===== src/rtl/prof_pkg.sv =====
// Shared types and default widths for the ap_ctrl_hs transaction profiler.
package prof_pkg;

    localparam int unsigned PROF_CNT_W = 32;
    localparam int unsigned PROF_ID_W  = 16;
    localparam int unsigned DROP_W     = 16;

    typedef enum logic [1:0] {
        ST_IDLE      = 2'd0,
        ST_RUN       = 2'd1,
        ST_DONE_HOLD = 2'd2
    } prof_state_e;

    typedef struct packed {
        logic [PROF_ID_W-1:0]  id;
        logic [PROF_CNT_W-1:0] latency;
        logic [PROF_CNT_W-1:0] interval;
        logic [PROF_CNT_W-1:0] stall;
    } prof_rec_t;

endpackage


===== src/rtl/prof_fifo.sv =====
// Synchronous first-word-fall-through FIFO; head word is visible whenever empty is low.
module prof_fifo #(
    parameter int unsigned WIDTH = 8,
    parameter int unsigned DEPTH = 16
) (
    input  logic             clock,
    input  logic             reset,
    input  logic             push,
    input  logic [WIDTH-1:0] din,
    input  logic             pop,
    output logic [WIDTH-1:0] dout,
    output logic             full,
    output logic             empty
);

    localparam int unsigned AW = $clog2(DEPTH);
    localparam int unsigned CW = AW + 1;

    if (DEPTH < 2 || (DEPTH & (DEPTH - 1)) != 0) begin : g_bad_depth
        $error("prof_fifo: DEPTH must be a power of two and at least 2");
    end

    logic [WIDTH-1:0] mem_q [DEPTH];
    logic [AW-1:0]    wr_ptr_q, wr_ptr_d;
    logic [AW-1:0]    rd_ptr_q, rd_ptr_d;
    logic [CW-1:0]    cnt_q, cnt_d;
    logic             full_q, full_d;
    logic             empty_q, empty_d;
    logic             do_push, do_pop;

    // A pop in the same cycle frees the slot, so a push into a full FIFO still lands.
    always_comb begin
        do_pop   = pop && !empty_q;
        do_push  = push && (!full_q || do_pop);
        wr_ptr_d = do_push ? wr_ptr_q + AW'(1) : wr_ptr_q;
        rd_ptr_d = do_pop  ? rd_ptr_q + AW'(1) : rd_ptr_q;
        cnt_d    = cnt_q;
        if (do_push && !do_pop) begin
            cnt_d = cnt_q + CW'(1);
        end else if (!do_push && do_pop) begin
            cnt_d = cnt_q - CW'(1);
        end
        full_d  = (cnt_d == CW'(DEPTH));
        empty_d = (cnt_d == '0);
    end

    always_ff @(posedge clock) begin
        if (reset) begin
            wr_ptr_q <= '0;
            rd_ptr_q <= '0;
            cnt_q    <= '0;
            full_q   <= 1'b0;
            empty_q  <= 1'b1;
        end else begin
            wr_ptr_q <= wr_ptr_d;
            rd_ptr_q <= rd_ptr_d;
            cnt_q    <= cnt_d;
            full_q   <= full_d;
            empty_q  <= empty_d;
        end
    end

    always_ff @(posedge clock) begin
        if (do_push) begin
            mem_q[wr_ptr_q] <= din;
        end
    end

    assign dout  = empty_q ? '0 : mem_q[rd_ptr_q];
    assign full  = full_q;
    assign empty = empty_q;

endmodule


===== src/rtl/ap_ctrl_txn_profiler.sv =====
// Profiles ap_ctrl_hs transactions (latency, start interval, done stall) into a record stream.
module ap_ctrl_txn_profiler
    import prof_pkg::*;
#(
    parameter int unsigned CNT_W = PROF_CNT_W,
    parameter int unsigned ID_W  = PROF_ID_W,
    parameter int unsigned DEPTH = 16
) (
    input  logic                    clock,
    input  logic                    reset,
    input  logic                    ap_start,
    input  logic                    ap_ready,
    input  logic                    ap_done,
    input  logic                    ap_continue,
    input  logic                    finish,
    output logic                    rec_valid,
    input  logic                    rec_ready,
    output logic [ID_W+3*CNT_W-1:0] rec_data,
    output logic [DROP_W-1:0]       drop_cnt,
    output logic                    drained
);

    localparam int unsigned REC_W = ID_W + 3 * CNT_W;

    prof_state_e        state_q, state_d;
    logic [CNT_W-1:0]   cyc_q, cyc_d;
    logic [CNT_W-1:0]   t_start_q, t_start_d;
    logic [CNT_W-1:0]   prev_t_start_q, prev_t_start_d;
    logic [CNT_W-1:0]   stall_q, stall_d;
    logic [ID_W-1:0]    id_q, id_d;
    logic [DROP_W-1:0]  drop_q, drop_d;
    logic               first_q, first_d;
    logic               started_q, started_d;
    logic               finish_seen_q, finish_seen_d;
    logic               drained_q, drained_d;
    logic               protocol_err_q, protocol_err_d;

    logic               start_fire, accept;
    logic               fifo_pop, fifo_full, fifo_empty, drop_now;
    logic               cur_first;
    logic [CNT_W-1:0]   cur_t_start, cur_prev;
    logic [CNT_W-1:0]   rec_latency, rec_interval, rec_stall;
    logic [REC_W-1:0]   rec_word;

    // Handshake events; a start and a done-accept may coincide in one cycle.
    always_comb begin
        start_fire = (state_q == ST_IDLE) && ap_start && !finish_seen_q;
        accept     = (((state_q == ST_RUN) || start_fire) && ap_done && ap_continue)
                   || ((state_q == ST_DONE_HOLD) && ap_continue);
        fifo_pop   = rec_valid && rec_ready;
        drop_now   = accept && fifo_full && !fifo_pop;
    end

    always_ff @(posedge clock) begin
        if (reset) begin
            state_q <= ST_IDLE;
        end else begin
            state_q <= state_d;
        end
    end

    always_comb begin
        state_d = state_q;
        case (state_q)
            ST_IDLE: begin
                if (start_fire) begin
                    if (ap_done) begin
                        state_d = ap_continue ? ST_IDLE : ST_DONE_HOLD;
                    end else begin
                        state_d = ST_RUN;
                    end
                end
            end
            ST_RUN: begin
                if (ap_done) begin
                    state_d = ap_continue ? ST_IDLE : ST_DONE_HOLD;
                end
            end
            ST_DONE_HOLD: begin
                if (ap_continue) begin
                    state_d = ST_IDLE;
                end
            end
            default: state_d = ST_IDLE;
        endcase
    end

    // Record fields and next values; a same-cycle start uses the current cyc as t_start.
    always_comb begin
        cur_t_start  = start_fire ? cyc_q     : t_start_q;
        cur_prev     = start_fire ? t_start_q : prev_t_start_q;
        cur_first    = start_fire ? !started_q : first_q;
        rec_latency  = cyc_q - cur_t_start;
        rec_interval = cur_first ? '0 : cur_t_start - cur_prev;
        rec_stall    = (state_q == ST_DONE_HOLD) ? stall_q + CNT_W'(1) : '0;
        rec_word     = {id_q, rec_latency, rec_interval, rec_stall};

        cyc_d          = cyc_q + CNT_W'(1);
        t_start_d      = t_start_q;
        prev_t_start_d = prev_t_start_q;
        first_d        = first_q;
        started_d      = started_q;
        stall_d        = stall_q;
        if (start_fire) begin
            t_start_d      = cyc_q;
            prev_t_start_d = t_start_q;
            first_d        = !started_q;
            started_d      = 1'b1;
            stall_d        = '0;
        end
        if (state_q == ST_DONE_HOLD) begin
            stall_d = stall_q + CNT_W'(1);
        end

        id_d   = accept ? id_q + ID_W'(1) : id_q;
        drop_d = drop_q;
        if (drop_now && (drop_q != '1)) begin
            drop_d = drop_q + DROP_W'(1);
        end

        finish_seen_d  = finish_seen_q || finish;
        drained_d      = finish_seen_q && (state_q == ST_IDLE) && fifo_empty;
        protocol_err_d = protocol_err_q || ((state_q == ST_IDLE) && ap_ready && !ap_start);
    end

    always_ff @(posedge clock) begin
        if (reset) begin
            cyc_q          <= '0;
            t_start_q      <= '0;
            prev_t_start_q <= '0;
            stall_q        <= '0;
            id_q           <= '0;
            drop_q         <= '0;
            first_q        <= 1'b0;
            started_q      <= 1'b0;
            finish_seen_q  <= 1'b0;
            drained_q      <= 1'b0;
            protocol_err_q <= 1'b0;
        end else begin
            cyc_q          <= cyc_d;
            t_start_q      <= t_start_d;
            prev_t_start_q <= prev_t_start_d;
            stall_q        <= stall_d;
            id_q           <= id_d;
            drop_q         <= drop_d;
            first_q        <= first_d;
            started_q      <= started_d;
            finish_seen_q  <= finish_seen_d;
            drained_q      <= drained_d;
            protocol_err_q <= protocol_err_d;
        end
    end

    prof_fifo #(
        .WIDTH (REC_W),
        .DEPTH (DEPTH)
    ) u_fifo (
        .clock (clock),
        .reset (reset),
        .push  (accept),
        .din   (rec_word),
        .pop   (fifo_pop),
        .dout  (rec_data),
        .full  (fifo_full),
        .empty (fifo_empty)
    );

    assign rec_valid = !fifo_empty;
    assign drop_cnt  = drop_q;
    assign drained   = drained_q;

`ifndef SYNTHESIS
    // Protocol errors are observable in simulation only.
    cover property (@(posedge clock) protocol_err_q);
`endif

endmodule


===== config.mk =====
export PLATFORM = asap7
export DESIGN_NAME = ap_ctrl_txn_profiler
export DESIGN_NICKNAME = d
export VERILOG_FILES = /design/src/rtl/prof_pkg.sv /design/src/rtl/prof_fifo.sv /design/src/rtl/ap_ctrl_txn_profiler.sv
export SDC_FILE = /design/constraint.sdc
export NUM_CORES = 2
export LEC_CHECK = 0
export ABC_AREA = 0
export CAP_MARGIN = 40
export CORE_AREA = 1.2 1.2 48 48.2
export CORNER = TC
export CTS_CLUSTER_SIZE = 25
export DETAILED_ROUTE_END_ITERATION = 12
export DIE_AREA = 0 0 49.2 49.4
export DONT_BUFFER_PORTS = 1
export PLACE_DENSITY = 0.83
export SYNTH_ARGS = -nofsm -noshare
export SYNTH_HDL_FRONTEND = slang
export SYNTH_SLANG_ARGS = --single-unit

===== constraint.sdc =====
# times in ps, capacitances in fF
create_clock -name clock -period 1980 [get_ports clock]
set_clock_uncertainty 15 [all_clocks]
set_input_delay 198 -clock clock [delete_from_list [all_inputs] [get_ports clock]]
set_output_delay 198 -clock clock [all_outputs]
set_load 3 [all_outputs]

==> run metrics <==
TritonCTS buffer count 104; dpl cells 10.77k; Placer Congestion 0.5829; FILL cells 10.28k; nets 10.47k; CP arrival 819 ps; Multi-input gate area 727.4 um2; flops & latches, synth 1,977; reg-to-reg endpoint u_fifo.mem_q[8][58]$_DFFE_PP_; post-synthesis cell count 11.22k; Initial DRT Pass Iterations 5; Reg clk slew, reported paths 17 ps; setup TNS 0 ps; setup bufs post-CTS 0; htree depth 3; antenna viol nets, final 0; global route total overflow 0; clock sink total 1,977; violated checks slew limit; Final period util 52.10%; Crit Reg-Reg Startpoint state_q[0]$_SDFFE_PP0P_; ys flop type DFFHQNx1; share of layout cells above drive strength 1 27.98%; path depth of the worst reg2reg path 13; status complete, but fails checks; Post-Place Setup Slack 1092 ps; Leakage Power 1.505 uW; vias 98.75k; HPWL after detailed placement 18,570 um; Synth top cells by count DFFHQNx1 (1,977), NAND2x1 (1,351), AO21x1 (1,229); Fmax 0.9693 GHz; DRC Markers 0; Hold Path End u_fifo.mem_q[6][31]$_DFFE_PP_; Critical Path Slowest Stage Cell DFFHQNx3; WP data required 1767 ps; largest net degree at the start of global routing 151; die height 49.40 um; Clock Tree Buf Depth 3; Tot GR Track Use 15.59%; Seq/Total Area, Yosys 40.72%; register area 576.6 um2; CTS tree built; Final Hold Viols 0; Cell Area, Synth 0.001416 mm2; Port Buffers 0; Starting Density 64.89%; WL final 32,820 um; vias in the first global route 87.49k; worst hold path class reg -> reg; Root Driver BUFx16f; Crit Path Max Fanout 105; Synth top area share 40.72%; Worst Tran Pin Value 354.9 ps; Max-slew headroom -10.91%; Yosys warnings 1; Core Area 0.002182 mm2; final setup vio count 0; post-synthesis cell type count 39; Power Total 3170 uW; hold_sp u_fifo.mem_q[6][31]$_DFFE_PP_; PostCTS Resize Cnt 0; Layout Area Growth over Synthesis 1.615%; fin. max-slew vios 50; pwr dens 2203 mW/mm2; Tmin final 1032 ps; row count 173; Die ar. 0.002430 mm2; post-synth net total 11.23k; cell with the most instances after synthesis DFFHQNx1; Final WS setup 948.3 ps; critical path, cell by cell BUFx6f, BUFx3, BUFx6f, OA211x2, OR3x1, OA211x2, OA21x2; Max Cap Violations 0; cts hold-fix bufs 0; first-pass GRT wire length 48,790 um; crit-path max cell delay 127 ps; top cells by area, synth DFFHQNx1 (41%), NAND2x1 (8.3%), AO21x1 (7.6%); Syn Area/Cell 0.1261 um2; Max VDD drop 0.001243 V; initial DRC count 2,829; Post-Layout Cell Count 10.98k; later-pin clock latency in the skew report 111 ps; ANT cells 0; RSZ-0062 raised after global routing no; DR WL/cell 2.990 um; boundary pin count 138; crit end category primary output; asr flop ratio synth 0%; die width 49.20 um; CP Class reg -> out; R2R Setup Slk 1130 ps; Worst Hold Path Cells 1; number of vias per cell 8.998; Synth area leader DFFHQNx1; Worst Setup Start Kind flip-flop
-- how the worst max path moves through the flow --
stage / start / end / slack, ps / cells after the start
after CTS: flip-flop / rec_data[56] / 1025 / 7
after global routing: flip-flop / rec_data[76] / 972 / 8
after floorplan: ap_start / u_fifo.mem_q[1][94]$_DFFE_PP_ / 1023 / 24
final: flip-flop / rec_data[83] / 948 / 7
after detailed placement: ap_start / u_fifo.mem_q[1][19]$_DFFE_PP_ / 1092 / 12
after global placement: ap_start / u_fifo.mem_q[2][58]$_DFFE_PP_ / 1117 / 13
-- cell type report --
cell class	instances	area share, %
Inverter	849	2.596
Multi-Input combinational cell	7379	50.56
Timing Repair Buffer	149	1.620
Clock buffer	166	4.044
Tap cell	433	0.8777
Sequential cell	1977	40.08
Clock inverter	22	0.2189
-- registers in the layout (all words and copies together) (netlist names), named ones only --
register,count
id_q,16
u_fifo.full,1
started_q,1
first_q,1
finish_seen_q,1
u_fifo.rd_ptr_q,4
t_start_q,32
u_fifo.empty,1
drained,1
prev_t_start_q,32
stall_q,32
u_fifo.cnt_q,5
u_fifo.mem_q,1792
u_fifo.wr_ptr_q,4
cyc_q,32
drop_cnt,16
state_q,2
-- through the flow --
| stage | hold WS (ps) | utilization (%) | cell area, um2 |
|---|---|---|---|
| 6_report | 36.72 | 65.94 | 1439 |
| 5_1_grt | 37.50 | 65.94 | 1439 |
| 4_1_cts | 37.05 | 65.70 | 1433 |
| 3_5_place_dp | 36.86 | 62.89 | 1372 |
| 3_3_place_gp | 36.41 | 62.69 | 1368 |
| 2_1_floorplan | 35.16 | - | 1416 |
-- cell families (layout without fill, tap and decap cells) --
logic type,count (synthesis),after routing,synth area share [%]
and+or+nand+nor,3548,3548,22.07
buffers and inverters,1868,1186,7.903
AOI/OAI and AO/OA,3647,3647,27.31
adders and majority gates,48,48,0.4552
DFF,1977,1977,40.72
xor gates and xnor gates,136,136,1.541
-- critical path: cells and delay by family, from the launching register on --
family / cells / cell delay, ps
AOI/OAI and AO/OA: 3 / 159
buffers and inverters: 3 / 218
and+or+nand+nor: 1 / 30
DFF: 1 / 127
-- cell usage in the layout, fill, tap and decap left out, types with 91 or more instances in the layout --
master,synthesis,routed
AND3x1,548,548
INVx1,849,844
AND2x2,553,553
OR3x1,369,369
XNOR2x2,99,99
NOR2x1,573,573
OAI22x1,194,194
OA211x2,885,885
DFFHQNx1,1977,1972
AO21x1,1229,1228
NAND2x1,1351,1351
OA21x2,861,861
OR2x2,91,91
AOI21x1,206,206
OAI21x1,195,195
BUFx24,0,128
-- report_power, final --
| group | switching (uW) | total [uW] | leakage [uW] | internal [uW] |
|---|---|---|---|---|
| logic | 382 | 722 | 0.980 | 339 |
| clock network | 427 | 1090 | 0.0962 | 660 |
| registers | 54.4 | 1360 | 0.428 | 1310 |
-- per-layer routing --
layer	GRT usage, %	routed length, um	part of all wire [%]
M7	0	0	0
M6	0	12	0.037
M3	33.11	16290	50
M4	3.816	5157	16
M5	2.215	633	1.9
M2	36.53	10730	33
Power figures use the tool's default switching activity.
